--- config.mk ---
export PLATFORM = asap7
export DESIGN_NAME = switch_debounce_hex_display
export DESIGN_NICKNAME = d
export VERILOG_FILES = /design/src/rtl/switch_debounce_hex_display.sv
export SDC_FILE = /design/constraint.sdc
export NUM_CORES = 1
export LEC_CHECK = 0
export BUFFER_PORTS_ARGS = -buffer_cell BUFx4_ASAP7_75t_R
export CORE_UTILIZATION = 60
export CORNER = TC
export DETAILED_ROUTE_END_ITERATION = 12
export GPL_TIMING_DRIVEN = 0
export HOLD_SLACK_MARGIN = 2.0
export PLACE_DENSITY = 0.81
export SETUP_SLACK_MARGIN = 2.0
export SYNTH_ARGS = -nofsm -noshare
export SYNTH_HDL_FRONTEND = slang
export SYNTH_SLANG_ARGS = --single-unit
--- constraint.sdc ---
# times in ps, capacitances in fF
create_clock -name clock -period 520 [get_ports clock]
set_clock_uncertainty 10 [all_clocks]
set_input_delay 26 -clock clock [delete_from_list [all_inputs] [get_ports clock]]
set_output_delay 26 -clock clock [all_outputs]
set_load 5 [all_outputs]
--- src/rtl/switch_debounce_hex_display.sv ---
// switch_debounce_hex_display: synchronised, debounced switches with edge counters and hex digits (option DEBOUNCE_ACTIVITY_EN)
module switch_debounce_hex_display #(
  parameter int CHANNELS = 6,
  parameter int DEBOUNCE_CYCLES = 500000
) (
  input  logic                  clock,
  input  logic                  reset,
  input  logic [CHANNELS-1:0]   SW,
  input  logic                  MODE,
  input  logic                  CLR,
  output logic [CHANNELS-1:0]   LEDR,
  output logic [8*CHANNELS-1:0] HEX,
  output logic [CHANNELS-1:0]   STABLE
);
  localparam int W = $clog2(DEBOUNCE_CYCLES);
  localparam logic [W-1:0] LAST = W'(DEBOUNCE_CYCLES - 1);
  logic [CHANNELS-1:0] s1, s2, stable;
  function automatic logic [6:0] seg(input logic [3:0] v);
    case (v)
      4'h0: seg = 7'h40;
      4'h1: seg = 7'h79;
      4'h2: seg = 7'h24;
      4'h3: seg = 7'h30;
      4'h4: seg = 7'h19;
      4'h5: seg = 7'h12;
      4'h6: seg = 7'h02;
      4'h7: seg = 7'h78;
      4'h8: seg = 7'h00;
      4'h9: seg = 7'h10;
      4'hA: seg = 7'h08;
      4'hB: seg = 7'h03;
      4'hC: seg = 7'h46;
      4'hD: seg = 7'h21;
      4'hE: seg = 7'h06;
      default: seg = 7'h0E;
    endcase
  endfunction
  // two-flop synchroniser for the raw switch levels
  always_ff @(posedge clock)
    if (reset) begin
      s1 <= '0;
      s2 <= '0;
    end else begin
      s1 <= SW;
      s2 <= s1;
    end
  for (genvar i = 0; i < CHANNELS; i++) begin : g_ch
    logic [W-1:0] cnt;
    logic st, acc, dp;
    logic [3:0] ec;
    logic [7:0] hx;
    assign acc = (s2[i] != st) && (cnt == LAST);
`ifdef DEBOUNCE_ACTIVITY_EN
    assign dp = ~|cnt;
`else
    assign dp = 1'b1;
`endif
    // debounce, rising-edge count and registered digit for one channel
    always_ff @(posedge clock)
      if (reset) begin
        cnt <= '0;
        st  <= 1'b0;
        ec  <= 4'd0;
        hx  <= 8'hC0;
      end else begin
        cnt <= (s2[i] == st || acc) ? '0 : cnt + W'(1);
        st  <= acc ? s2[i] : st;
        ec  <= CLR ? 4'd0 : (acc && s2[i]) ? ec + 4'd1 : ec;
        hx  <= {dp, seg(MODE ? ec : {3'b0, st})};
      end
    assign stable[i] = st;
    assign HEX[8*i +: 8] = hx;
  end
  assign LEDR = stable;
  assign STABLE = stable;
endmodule

--- asap7_excerpts/config.mk ---
# From asap7/config.mk (excerpt)
# The design's config.mk overrides what is set with ?=.
export DONT_USE_CELLS          = *x1p*_ASAP7* *xp*_ASAP7*
export DONT_USE_CELLS          += SDF* ICG*
export PLACE_DENSITY ?= 0.60
export MIN_ROUTING_LAYER       ?= M2
export MIN_CLK_ROUTING_LAYER   ?= M4
export MAX_ROUTING_LAYER       ?= M7
--- asap7_excerpts/tech.lef ---
# From asap7/lef/asap7_tech_1x_201209.lef (excerpt)
LAYER M1
  TYPE ROUTING ;
  DIRECTION VERTICAL ;
  PITCH 0.036 ;
  WIDTH 0.018 ;
END M1
LAYER M2
  TYPE ROUTING ;
  DIRECTION HORIZONTAL ;
  WIDTH 0.018 ;
  PITCH 0.045 0.036 ;
END M2
LAYER M3
  TYPE ROUTING ;
  DIRECTION VERTICAL ;
  PITCH 0.036 ;
  WIDTH 0.018 ;
END M3
LAYER M4
  TYPE ROUTING ;
  DIRECTION HORIZONTAL ;
  PITCH 0.048 ;
  WIDTH 0.024 ;
END M4
LAYER M5
  TYPE ROUTING ;
  DIRECTION VERTICAL ;
  PITCH 0.048 ;
  WIDTH 0.024 ;
END M5
LAYER M6
  TYPE ROUTING ;
  DIRECTION HORIZONTAL ;
  PITCH 0.064 ;
  WIDTH 0.032 ;
END M6
LAYER M7
  TYPE ROUTING ;
  DIRECTION VERTICAL ;
  PITCH 0.064 ;
  WIDTH 0.032 ;
  TYPE ROUTING ;
  DIRECTION VERTICAL ;
END M7
# From asap7/lef/asap7sc7p5t_28_R_1x_220121a.lef (excerpt)
SITE asap7sc7p5t
  CLASS CORE ;
  SIZE 0.054 BY 0.270 ;
END asap7sc7p5t
--- asap7_excerpts/setRC.tcl ---
# From asap7/setRC.tcl (excerpt)
# Resistance in kohm and capacitance in fF, per um of wire. Final timing uses extracted values instead.
set_layer_rc -layer M2 -resistance 4.62311E-02 -capacitance 1.84542E-01
set_layer_rc -layer M3 -resistance 3.63251E-02 -capacitance 1.53955E-01
set_layer_rc -layer M4 -resistance 2.03083E-02 -capacitance 1.89434E-01
set_layer_rc -layer M5 -resistance 1.93005E-02 -capacitance 1.71593E-01
set_layer_rc -layer M6 -resistance 1.18619E-02 -capacitance 1.76146E-01
set_layer_rc -layer M7 -resistance 1.25311E-02 -capacitance 1.47030E-01
set_wire_rc -signal -resistance 3.23151E-02 -capacitance 1.73323E-01
set_wire_rc -clock -resistance 5.13971E-02 -capacitance 1.44549E-01
--- asap7_excerpts/cells.lib ---
/* Parts of the Liberty data used for synthesis and timing (excerpt, values as in the source).
   Cells: for some kinds of gate, the type with the most instances after synthesis of run 1. It also
   covers part of the worst setup path after synthesis of run 1. Delay tables are given for some
   arcs of that path, cut to the rows and columns near its slews and loads. Of an arc's conditions,
   only those that set its delay on the path are kept. Further tables are examples, with their first
   few index points only. Units and nominal conditions, the same in each file, are given once. Other
   cells, attributes and tables are omitted. */
/* asap7/lib/NLDM/asap7sc7p5t_INVBUF_RVT_TT_nldm_220122.lib.gz */
library (asap7sc7p5t_INVBUF_RVT_TT_nldm_211120) {
  delay_model : table_lookup;
  capacitive_load_unit (1,ff);
  leakage_power_unit : "1pW";
  time_unit : "1ps";
  voltage_unit : "1V";
  nom_temperature : 25;
  nom_voltage : 0.7;
  operating_conditions (PVT_0P7V_25C) {
    process : 1;
    temperature : 25;
    voltage : 0.7;
  }
  cell (INVx1_ASAP7_75t_R) {
    area : 0.04374;
    leakage_power () {
      value : 51.1588;
    }
    pin (Y) {
      direction : output;
      function : "!A";
    }
    pin (A) {
      direction : input;
      capacitance : 0.619928;
      rise_capacitance : 0.619928;
      fall_capacitance : 0.619647;
    }
  }
}
/* asap7/lib/NLDM/asap7sc7p5t_SEQ_RVT_TT_nldm_220123.lib */
library (asap7sc7p5t_SEQ_RVT_TT_nldm_220123) {
  lu_table_template (delay_template_7x7) {
    variable_1 : input_net_transition;
    variable_2 : total_output_net_capacitance;
  }
  power_lut_template (passive_power_template_7x1) {
    variable_1 : input_transition_time;
  }
  cell (DFFHQNx1_ASAP7_75t_R) {
    area : 0.2916;
    leakage_power () {
      value : 229.737;
    }
    pin (QN) {
      direction : output;
      function : "IQN";
      timing () {
        related_pin : "CLK";
        timing_sense : non_unate;
        timing_type : rising_edge;
        cell_fall (delay_template_7x7) {
          index_1 ("5, 10, 20");
          index_2 ("2.88, 5.76");
          values ( \
            "58.9449, 71.3712", \
            "60.6831, 73.1098", \
            "63.9543, 76.3841" \
          );
        }
      }
    }
    pin (CLK) {
      direction : input;
      capacitance : 0.474736;
      rise_capacitance : 0.474467;
      fall_capacitance : 0.474736;
      internal_power () {
        when : "(!D * !QN)";
        fall_power (passive_power_template_7x1) {
          index_1 ("5, 10");
          values ( \
            "0.573837, 0.570405" \
          );
        }
      }
    }
    pin (D) {
      direction : input;
      capacitance : 0.558822;
      rise_capacitance : 0.558822;
      fall_capacitance : 0.555706;
    }
    ff (IQN,IQNN) {
      clocked_on : "CLK";
      next_state : "!D";
    }
  }
}
/* asap7/lib/NLDM/asap7sc7p5t_SIMPLE_RVT_TT_nldm_211120.lib.gz */
library (asap7sc7p5t_SIMPLE_RVT_TT_nldm_211120) {
  lu_table_template (delay_template_7x7_x1) {
    variable_1 : input_net_transition;
    variable_2 : total_output_net_capacitance;
  }
  power_lut_template (power_template_7x7_x1) {
    variable_1 : input_transition_time;
    variable_2 : total_output_net_capacitance;
  }
  cell (AND2x2_ASAP7_75t_R) {
    area : 0.08748;
    pin (Y) {
      direction : output;
      function : "(A * B)";
      timing () {
        related_pin : "B";
        timing_sense : positive_unate;
        timing_type : combinational;
        cell_rise (delay_template_7x7_x1) {
          index_1 ("5, 10");
          index_2 ("1.44, 2.88");
          values ( \
            "19.3874, 22.9997", \
            "21.042, 24.6474" \
          );
        }
      }
    }
    pin (A) {
      direction : input;
      capacitance : 0.483326;
      rise_capacitance : 0.483326;
      fall_capacitance : 0.470103;
    }
    pin (B) {
      direction : input;
      capacitance : 0.526322;
      rise_capacitance : 0.526025;
      fall_capacitance : 0.526322;
    }
  }
  cell (AND3x1_ASAP7_75t_R) {
    area : 0.08748;
    leakage_power () {
      value : 100.76;
    }
    pin (Y) {
      direction : output;
      function : "(A * B * C)";
      internal_power () {
        related_pin : "C";
        rise_power (power_template_7x7_x1) {
          index_1 ("5, 10");
          index_2 ("0.72, 1.44, 2.88");
          values ( \
            "0.0961498, 0.100344, 0.104852", \
            "0.092988, 0.09699, 0.101525" \
          );
        }
      }
    }
    pin (A) {
      direction : input;
      capacitance : 0.589755;
      rise_capacitance : 0.589102;
      fall_capacitance : 0.589755;
    }
    pin (B) {
      direction : input;
      capacitance : 0.553015;
      rise_capacitance : 0.553015;
      fall_capacitance : 0.541101;
    }
    pin (C) {
      direction : input;
      capacitance : 0.55229;
      rise_capacitance : 0.55229;
      fall_capacitance : 0.539277;
    }
  }
  cell (NAND2x1_ASAP7_75t_R) {
    area : 0.08748;
    leakage_power () {
      value : 91.2355;
    }
    pin (Y) {
      direction : output;
      function : "(!A) + (!B)";
    }
    pin (A) {
      direction : input;
      capacitance : 0.990183;
      rise_capacitance : 0.990183;
      fall_capacitance : 0.953971;
    }
    pin (B) {
      direction : input;
      capacitance : 0.990331;
      rise_capacitance : 0.988843;
      fall_capacitance : 0.990331;
    }
  }
  cell (OR3x1_ASAP7_75t_R) {
    area : 0.08748;
    pin (Y) {
      direction : output;
      function : "(A) + (B) + (C)";
      timing () {
        related_pin : "B";
        timing_sense : positive_unate;
        timing_type : combinational;
        cell_fall (delay_template_7x7_x1) {
          index_1 ("20, 40");
          index_2 ("2.88, 5.76");
          values ( \
            "40.4876, 50.7821", \
            "45.0603, 55.3883" \
          );
        }
      }
    }
    pin (A) {
      direction : input;
      capacitance : 0.591509;
      rise_capacitance : 0.591509;
      fall_capacitance : 0.589412;
    }
    pin (B) {
      direction : input;
      capacitance : 0.553062;
      rise_capacitance : 0.541743;
      fall_capacitance : 0.553062;
    }
    pin (C) {
      direction : input;
      capacitance : 0.553348;
      rise_capacitance : 0.540973;
      fall_capacitance : 0.553348;
    }
  }
  cell (OR5x1_ASAP7_75t_R) {
    area : 0.11664;
    pin (Y) {
      direction : output;
      function : "(A) + (B) + (C) + (D) + (E)";
      timing () {
        related_pin : "E";
        timing_sense : positive_unate;
        timing_type : combinational;
        cell_fall (delay_template_7x7_x1) {
          index_1 ("20, 40, 80");
          index_2 ("2.88, 5.76");
          values ( \
            "60.2208, 72.0801", \
            "63.4548, 75.3126", \
            "68.4875, 80.4544" \
          );
        }
      }
    }
    pin (A) {
      direction : input;
      capacitance : 0.516661;
      rise_capacitance : 0.516661;
      fall_capacitance : 0.515297;
    }
    pin (B) {
      direction : input;
      capacitance : 0.469667;
      rise_capacitance : 0.458156;
      fall_capacitance : 0.469667;
    }
    pin (C) {
      direction : input;
      capacitance : 0.468006;
      rise_capacitance : 0.456165;
      fall_capacitance : 0.468006;
    }
    pin (D) {
      direction : input;
      capacitance : 0.468636;
      rise_capacitance : 0.457041;
      fall_capacitance : 0.468636;
    }
    pin (E) {
      direction : input;
      capacitance : 0.505944;
      rise_capacitance : 0.493509;
      fall_capacitance : 0.505944;
    }
  }
  cell (XOR2x2_ASAP7_75t_R) {
    area : 0.16038;
    pin (Y) {
      direction : output;
      function : "(A * !B) + (!A * B)";
      timing () {
        related_pin : "B";
        timing_sense : negative_unate;
        timing_type : combinational;
        when : "A";
        cell_rise (delay_template_7x7_x1) {
          index_1 ("20, 40");
          index_2 ("1.44, 2.88, 5.76");
          values ( \
            "37.7394, 41.5295, 48.0387", \
            "43.6157, 47.4716, 53.9766" \
          );
        }
      }
    }
    pin (A) {
      direction : input;
      capacitance : 0.920837;
      rise_capacitance : 0.839147;
      fall_capacitance : 0.920837;
    }
    pin (B) {
      direction : input;
      capacitance : 0.972031;
      rise_capacitance : 0.972031;
      fall_capacitance : 0.964337;
    }
  }
}
# Cells and area after synthesis of run 1, for the excerpt's cell types
# synth_cells_by_type
cell_type	count	area_um2
DFFHQNx1	198	57.737
AND3x1	105	9.185
INVx1	97	4.243
NAND2x1	90	7.873
OR3x1	81	7.086
AND2x2	58	5.074
XOR2x2	28	4.491
OR5x1	21	2.449
types not in the excerpt (25)	373	37.952
total	1051	136.090

# Slew, load and delay along the worst setup path after synthesis of run 1
# Ideal clock, no wire load.
# synth_path_start
path_kind	flip-flop to flip-flop
launch_clk_at_ps	0.0
# synth_arcs
cell_type	arc	edge_in_out	input_transition_ps	output_load_fF	cell_delay_ps	out_arrival_ps
DFFHQNx1	CLK -> QN	rise -> fall	0.0	4.19	62.8	62.8
OR5x1	A -> Y	fall -> fall	43.2	3.21	58.8	121.6
OR3x1	B -> Y	fall -> fall	33.8	4.75	50.3	172.0
OR5x1	E -> Y	fall -> fall	38.3	3.01	63.7	235.7
XOR2x2	B -> Y	fall -> rise	32.4	0.53	39.0	274.6
AND2x2	B -> Y	rise -> rise	9.4	0.56	18.6	293.3
# synth_path_end
arrival_time_ps	293.3
t_required_ps	492.7
setup_slack_ps	199.4

==> flow_summary.ini, run 1 <==
[timing]
rsz0062_at_grt = no
setup_slack_ps = 176.0
worst_slew_pin_slew_ps = 82.27
timing.fmax_mhz = 2907
relSlewSlack_pct = 74.29
setup_viol = 0
finalCritPeriodShare_pct = 66.15
fin_tns_setup_ps = 0
finalCriticalPeriod_ps = 344.0
slew_violations = 0
hold-worst-slack_ps = 5.894
hold_viol = 0

[global_routing]
grt_max_degree = 18
grt_pass1_wl_um = 3543
grt_pass1_vias = 8038
grt_usage_pct = 9.104
overflow = 0

[placed_design]
placed_cells = 1227
place_area_um2 = 145.7
pre_cts_ws_ps = 184.7
dp_hpwl_um = 1512
routabilityCongestion = 0.5593
port_buffers = 61

[logic_synthesis]
synth_top_area_cell = DFFHQNx1
avgSynthCellArea_um2 = 0.1295
netlist_instances = 1051
ys_types = 33
synth_area_um2 = 136.1
yosysTopAreaCellShare_pct = 42.43
yosysWarnings = 1
ys_seq_area_share_pct = 42.43
async_flop_share_pct = 0
synth_seq_cells = 198
ys.flop_type = DFFHQNx1
netlist_top_cells_area = DFFHQNx1, AND3x1, NAND2x1

[layout]
drive_above_1_share_pct = 32.74
layout.nets = 1170
syn2layout_area_growth_pct = 13.00
n_antenna_cell = 0
layout_commonest_cell = DFFHQNx1
fillers = 1147
final_cell_mix = DFFHQNx1, AND3x1, INVx1, NAND2x1, BUFx2
fin_area_um2 = 153.8
fin_cells = 1283

[power]
ir_worst_vdd_mv = 2.485
leakage_uw = 0.1540
power.density_mw_per_mm2 = 5682

[worst_setup_path]
start_kind = register
arrival_ps = 414
cp-end-kind = register
crit_required_ps = 590
worstPathMaxFanout = 10
critical_path_class = reg2reg

[floorplanning]
initial_core_util_pct = 61.05
die_area_um2 = 291.0
coreArea_um2 = 222.9
rows = 55
ios = 70
die_h_um = 17.06
chipWidth_um = 17.06

[clock_tree]
cts_hold_buf = 24
cts_tree = built
cts_buffers = 17
cts_resized = 0
root_buffer = BUFx4
insertion_delay_ps = 87
cts_buffer_depth = 2
htreeDepth = 4
path_clk_slew_ps = 19
cts_sinks = 198
postCtsSetupBuffers = 0

[job]
maxCapViolCount = 0

[routing]
drtIter0Drc = 253
vias_per_cell = 6.914
drc = 0
detail-route-antenna-nets = 0
wirelength_um = 2130
dr.pass1.iters = 4
vias = 8871
routedWlPerCell_um = 1.660

[outcome]
status = finished, final reports clean

[min_path]
min_path_type = in2reg
[per-layer routing]
metal	up-vias	wire, µm	track usage [%]
M1	3761	-	-
M2	4736	896	22.02
M3	326	1049	18.02
M4	48	139	2.178
M5	0	45	2.199
M6	0	0	0
M7	-	0	0
[Yosys cell counts (9+ instances only)]
| cell | instances |
|---|---|
| OA211x2 | 25 |
| XNOR2x2 | 16 |
| OR3x1 | 81 |
| AND2x2 | 58 |
| AOI21x1 | 9 |
| OR4x1 | 29 |
| AND3x1 | 105 |
| AND4x1 | 17 |
| XOR2x2 | 28 |
| OAI21x1 | 38 |
| DFFHQNx1 | 198 |
| NAND2x1 | 90 |
| INVx1 | 97 |
| NOR2x1 | 42 |
| AO21x1 | 34 |
| OA21x2 | 24 |
| OR5x1 | 21 |
| BUFx2 | 58 |
| OR2x2 | 37 |
[through the flow]
| step | utilization, % | total power [µW] |
|---|---|---|
| 2_1_floorplan | - | 496.0 |
| 3_3_place_gp | 65.38 | 504.6 |
| 4_1_cts | 68.98 | 877.1 |
| 5_1_grt | 68.98 | 890.9 |
| 3_5_place_dp | 65.38 | 504.7 |
| 6_report | 68.98 | 873.7 |
[where the power goes]
| part | internal (µW) | switching, µW | leakage [µW] | total (µW) |
|---|---|---|---|---|
| registers | 453 | 2.20 | 0.0435 | 455 |
| logic | 15.7 | 19.4 | 0.102 | 35.2 |
| clock network | 211 | 172 | 0.00860 | 383 |
[cell families after synthesis]
family / after synthesis / share of synthesized area, %
XOR/XNOR: 46 / 5.442
buffers and inverters: 162 / 6.803
other: 1 / 0.03214
flip-flops: 198 / 42.43
AO/OA/AOI/OAI: 141 / 11.33
AND/OR/NAND/NOR: 499 / 33.58
adder cells (fa/ha/maj): 4 / 0.3857
[worst max-delay path, stage by stage (launching register included)]
cell and delay, ps:
DFFHQNx1 72, OR5x1 47, BUFx3 27, OR5x1 56, OR2x2 34, AND3x1 22, BUFx6f 22, BUFx6f 23
AND3x2 19
[area by class of cell]
cell class                 count  area [µm²]  area share, %
tie                            6      0.2624         0.1707
timing repair buffer          85       7.975          5.186
clock buffer                  23       4.986          3.243
multi-input combinational    690       69.05          44.90
buffer                        65       5.016          3.262
inverter                      97       4.243          2.759
sequential                   198       57.74          37.55
tap                          110       3.208          2.086
clock inverter                 9       1.298         0.8438
[flip-flops by register name (all words and copies together) (netlist names)]
register  flops
g_ch.cnt    114
g_ch.hx      42
g_ch.ec      24
g_ch.st       6
s1            6
s2            6
[worst paths after layout]
kind	from	end	slack (ps)	cells past startpoint
worst max-delay path	g_ch[5].cnt[0]	g_ch[5].cnt[9]	176	8
worst min-delay path	reset	g_ch[1].hx[3]	6	4
worst max register to register	g_ch[5].cnt[0]	g_ch[5].cnt[9]	176	8
worst min register to register	s1[4]	s2[4]	35	1
(Power assumes the default switching activity.)
==> inputs of run 2 (changes only) <==
--- a/config.mk
+++ b/config.mk
@@ -5,13 +5,14 @@
 export SDC_FILE = /design/constraint.sdc
 export NUM_CORES = 1
 export LEC_CHECK = 0
+export ABC_AREA = 1
 export BUFFER_PORTS_ARGS = -buffer_cell BUFx4_ASAP7_75t_R
 export CORE_UTILIZATION = 60
 export CORNER = TC
 export DETAILED_ROUTE_END_ITERATION = 12
 export GPL_TIMING_DRIVEN = 0
 export HOLD_SLACK_MARGIN = 2.0
-export PLACE_DENSITY = 0.81
+export PLACE_DENSITY = 0.8
 export SETUP_SLACK_MARGIN = 2.0
 export SYNTH_ARGS = -nofsm -noshare
 export SYNTH_HDL_FRONTEND = slang
==> constraint.sdc (replaced) <==
# times in ps, capacitances in fF
create_clock -name clock -period 320 [get_ports clock]
set_clock_uncertainty 10 [all_clocks]
set_input_delay 16 -clock clock [delete_from_list [all_inputs] [get_ports clock]]
set_output_delay 16 -clock clock [all_outputs]
set_load 5 [all_outputs]
==> flow_summary.ini, run 2 <==
[global_routing]
grt_pass1_wl_um = 4585
overflow = 0
grt_pass1_vias = 10370
grt_usage_pct = 9.530
grt_max_degree = 19

[logic_synthesis]
yosysWarnings = 1
synth_area_um2 = 171.7
netlist_instances = 1420
synth_top_area_cell = DFFHQNx1
netlist_top_cells_area = DFFHQNx1, NOR2x1, NAND2x1
ys_seq_area_share_pct = 33.63
ys_types = 33
ys.flop_type = DFFHQNx1
synth_seq_cells = 198
synth.top_cells.by_count = NOR2x1, INVx1, DFFHQNx1
yosysMostFrequentCell = NOR2x1
avgSynthCellArea_um2 = 0.1209
yosysTopAreaCellShare_pct = 33.63
async_flop_share_pct = 0

[layout]
syn2layout_area_growth_pct = 10.69
fillers = 1525
layout_commonest_cell = NOR2x1
multi_input_area_um2 = 99.83
final_cell_mix = NOR2x1, INVx1, DFFHQNx1, NAND2x1, AOI21x1
layout.nets = 1545
n_antenna_cell = 0
fin_util_pct = 67.39
largest_register_ffs = 114
drive_above_1_share_pct = 23.51
fin_area_um2 = 190.1
regArea_um2 = 57.74
regMostFlops = g_ch.cnt
reg_top3 = g_ch.cnt x114, g_ch.hx x42, g_ch.ec x24

[clock_tree]
cts_tree = built
cts_buffers = 17
postCtsSetupBuffers = 0
cts_buffer_depth = 2
insertion_delay_ps = 88
cts_resized = 0
htreeDepth = 4
path_clk_slew_ps = 19
cts_hold_buf = 28
cts_sinks = 198
root_buffer = BUFx4

[floorplanning]
coreArea_um2 = 282.0
chipWidth_um = 18.92
die_h_um = 18.92
rows = 62
die_area_um2 = 357.8
initial_core_util_pct = 60.88
ios = 70

[power]
ir_worst_vdd_mv = 4.105
switchingPower_uw = 341.6
power_uw = 1395
power_frac_comb_pct = 5.2
clock_power_share_pct = 42.0
seqPwrFrac_pct = 52.9
power.density_mw_per_mm2 = 7343
switching_share_pct = 24.48
leakage_uw = 0.1725
power.internal_uw = 1054

[outcome]
status = finished, final reports clean

[timing]
setup_viol = 0
relSlewSlack_pct = 63.93
worst_slew_pin_slew_ps = 115.4
hold-worst-slack_ps = 6.304
finalCritPeriodShare_pct = 93.31
fin_tns_setup_ps = 0
slew_violations = 0
finalCriticalPeriod_ps = 298.6
hold_viol = 0
rsz0062_at_grt = no
timing.fmax_mhz = 3349

[min_path]
min_to = g_ch[3].ec[2]
min_path_type = in2reg
hold_depth = 6
hold_start = CLR

[worst_setup_path]
cp-end-kind = register
max_stage_delay_ps = 73
regToRegEndpoint = g_ch[4].cnt[18]
worst_path_max_delay_cell = DFFHQNx1
worstPathCellList = NOR2x1 -> NAND2x1 -> NOR2x1 -> NAND3x1 -> NAND2x1 -> BUFx4f -> AOI21x1
rr_worst_depth = 7
arrival_ps = 360
crit_family = simple AND/OR/NAND/NOR gates
r2r-start = g_ch[4].cnt[0]
path_buf_inv = 1
worstPathMaxFanout = 10
critical_path_class = reg2reg
rrSetupSlack_ps = 21
crit_required_ps = 382
start_kind = register

[routing]
drc = 0
drtIter0Drc = 198
vias_per_cell = 6.529
routedWlPerCell_um = 1.648
vias = 10920
dr.pass1.iters = 4
wirelength_um = 2756
detail-route-antenna-nets = 0

[placed_design]
dp_hpwl_um = 2126
place_area_um2 = 182.0
routabilityCongestion = 0.5667
port_buffers = 63

[job]
maxCapViolCount = 0
-- run 2: cell count changes in the layout (fill, tap and decap cells not counted), moves of 56 or more --
| cell | previous run | this run |
|---|---|---|
| AND3x1 | 105 | 49 |
| AOI21x1 | 9 | 76 |
| INVx1 | 97 | 204 |
| NAND2x1 | 90 | 168 |
| NOR2x1 | 42 | 235 |
| OR3x1 | 81 | 24 |
-- run 2: worst max-delay path by stage --
stage	slack, ps	start	cells past startpoint	endpoint
after CTS	22	g_ch[4].cnt[0]	7	g_ch[4].cnt[18]
after detailed placement	23	g_ch[4].cnt[0]	7	g_ch[4].cnt[17]
after global routing	10	g_ch[4].cnt[0]	7	g_ch[4].cnt[18]
after global placement	27	g_ch[0].cnt[0]	8	g_ch[0].cnt[8]
after floorplan	45	g_ch[0].cnt[0]	8	g_ch[0].cnt[15]
final	21	g_ch[4].cnt[0]	7	g_ch[4].cnt[18]
-- run 2: metrics by stage --
| stage | setup slack [ps] | instances |
|---|---|---|
| after floorplan | 44.87 | 1425 |
| after global placement | 26.86 | 1612 |
| after detailed placement | 22.93 | 1612 |
| after CTS | 22.24 | 1672 |
| after global routing | 10.07 | 1672 |
| final | 21.42 | 1672 |
-- run 2: cell families after synthesis --
family,synth area share (%)
XOR/XNOR,5.418
buffers and inverters,8.203
AO/OA/AOI/OAI,14.92
AND/OR/NAND/NOR,37.81
flip-flops,33.63
other,0.02548
-- run 2: worst reg2reg max path, stage delays in order, from the launching register on --
cell and delay (ps):
DFFHQNx1 73, NOR2x1 33, NAND2x1 31, NOR2x1 22, NAND3x1 26, NAND2x1 30, BUFx4f 41, AOI21x1 18
-- run 2: layout make-up --
type,instances,share of cell area [%]
Buffer,61,2.685
Clock buffer,20,2.148
Clock inverter,12,1.036
Inverter,205,4.726
Multi-Input combinational cell,955,52.53
Sequential cell,198,30.38
Tap cell,124,1.903
Tie cell,6,0.1381
Timing Repair Buffer,91,4.457
-- run 2: routing by layer --
layer | GRT usage [%] | vias to the layer above | routed length, µm
M6 | 0 | 0 | 0
M2 | 22.18 | 5838 | 1156
M7 | 0 | - | 0
M5 | 1.999 | 0 | 39
M1 | - | 4671 | -
M4 | 1.901 | 43 | 152
M3 | 20.11 | 364 | 1407
-- run 2: power groups by stage --
stage          Clock, µW  Sequential [µW]  Combinational (µW)
6_report             586              738                72.1
3_5_place_dp           0              766                66.5
4_1_cts              593              738                72.3
3_3_place_gp           0              766                66.2
2_1_floorplan          0              765                51.4
5_1_grt              613              737                75.3
==> inputs of run 3 (changes only) <==
--- a/config.mk
+++ b/config.mk
@@ -10,7 +10,6 @@
 export CORE_UTILIZATION = 60
 export CORNER = TC
 export DETAILED_ROUTE_END_ITERATION = 12
-export GPL_TIMING_DRIVEN = 0
 export HOLD_SLACK_MARGIN = 2.0
 export PLACE_DENSITY = 0.8
 export SETUP_SLACK_MARGIN = 2.0
==> flow_summary.ini, run 3 (synthesized netlist as in run 2, its figures left out) <==
[power]
power.density_mw_per_mm2 = 7553
power_frac_comb_pct = 4.8
switchingPower_uw = 314.5
power.internal_uw = 1102
clock_power_share_pct = 43.0
seqPwrFrac_pct = 52.2
ir_worst_vdd_mv = 4.671
leakage_uw = 0.1691
switching_share_pct = 22.21

[routing]
drc = 0
detail-route-antenna-nets = 0
dr_wl_m4_um = 154
routedWlPerCell_um = 1.594
dr.pass1.iters = 4
wl_m2_um = 1084
wirelength_um = 2618
vias = 10750
drtIter0Drc = 230
vias_per_cell = 6.548
wl_m3_um = 1340

[worst_setup_path]
worstPathCellList = NOR2x1 -> NAND2x1 -> NOR2x1 -> NAND3x1 -> NAND2x1 -> BUFx6f -> AOI211x1
max_stage_delay_ps = 73
cp-end-kind = register
worstPathMaxFanout = 10
start_kind = register
worst_path_max_delay_cell = DFFHQNx1
crit_required_ps = 380
critical_path_class = reg2reg
arrival_ps = 355

[placed_design]
port_buffers = 63
dp_hpwl_um = 2024
pre_cts_ws_ps = 31.83
placed_cells = 1581
routabilityCongestion = 0.5573

[timing]
hold_viol = 0
setup_viol = 0
timing.fmax_mhz = 3398
worst_slew_pin_slew_ps = 127.6
rsz0062_at_grt = no
hold-worst-slack_ps = 7.537
setup_slack_ps = 25.67
fin_tns_setup_ps = 0
finalCritPeriodShare_pct = 91.98
relSlewSlack_pct = 60.12
slew_violations = 0
finalCriticalPeriod_ps = 294.3

[clock_tree]
htreeDepth = 4
cts_hold_buf = 30
cts_buffers = 17
cts_tree = built
postCtsSetupBuffers = 0
insertion_delay_ps = 87
root_buffer = BUFx4
cts_sinks = 198
cts_resized = 0
cts_buffer_depth = 2
path_clk_slew_ps = 19

[floorplanning]
die_area_um2 = 357.8
chipWidth_um = 18.92
ios = 70
die_h_um = 18.92
initial_core_util_pct = 60.88
coreArea_um2 = 282.0
rows = 62

[layout]
layout_commonest_cell = NOR2x1
regMostFlops = g_ch.cnt
fin_cells = 1642
largest_register_ffs = 114
syn2layout_area_growth_pct = 9.213
final_cell_mix = NOR2x1, INVx1, DFFHQNx1, NAND2x1, AOI21x1
layout.nets = 1516
n_antenna_cell = 0
drive_above_1_share_pct = 22.00
reg_top3 = g_ch.cnt x114, g_ch.hx x42, g_ch.ec x24

[job]
maxCapViolCount = 0

[global_routing]
grt_pass1_wl_um = 4511
overflow = 0
grt_max_degree = 23
grt_pass1_vias = 10340
grt_usage_pct = 9.249

[outcome]
status = finished, final reports clean

[min_path]
min_path_type = in2reg
[run 3: changes by cell type in the layout (fill, tap and decap cells not counted), sizes merged]
cell and delta:
INV -2, CKINVDC -3, BUF -25
[run 3: metrics by stage]
step	utilization, %	power, µW	area [µm²]
after floorplan	-	816.6	171.9
after global placement	63.70	827.9	179.7
after detailed placement	63.70	828.2	179.7
after CTS	66.49	1423	187.5
after global routing	66.49	1448	187.5
final	66.49	1416	187.5
[run 3: final timing paths]
check,slack (ps),cells after the start,to,startpoint
worst max register to register,26,7,g_ch[4].cnt[14],g_ch[4].cnt[0]
worst min-delay path,8,5,g_ch[2].hx[0],reset
worst min register to register,37,1,s2[4],s1[4]
worst max-delay path,26,7,g_ch[4].cnt[14],g_ch[4].cnt[0]
[run 3: worst max-delay path: cells and delay by family (launching register included)]
family,cells,cell delay (ps)
simple gates,5,142
flops,1,73
buf+inv,1,33
compound gates,1,17
[run 3: final cells by class]
cell class	count	area, µm²
tap	124	3.616
tie	6	0.2624
clock inverter	7	0.6269
sequential	198	57.74
fill	1455	94.52
clock buffer	24	5.045
inverter	205	8.981
timing repair buffer	123	11.42
multi-input combinational	955	99.83
[run 3: layer usage]
layer  share of wire (%)  vias to the layer above  track usage (%)
M1                     -                     4612                -
M3                    51                      324            19.78
M7                     0                        -                0
M2                    41                     5775            21.13
M4                   5.9                       41            2.031
M5                   1.5                        0            1.840
M6                     0                        0                0
[run 3: power by group through the flow]
stage | logic [µW] | registers [µW] | clock network (µW)
CTS | 68.6 | 740 | 615
detailed placement | 62.4 | 766 | 0
floorplan | 51.4 | 765 | 0
finish | 68.2 | 739 | 609
global placement | 62.2 | 766 | 0
global route | 71.6 | 737 | 639
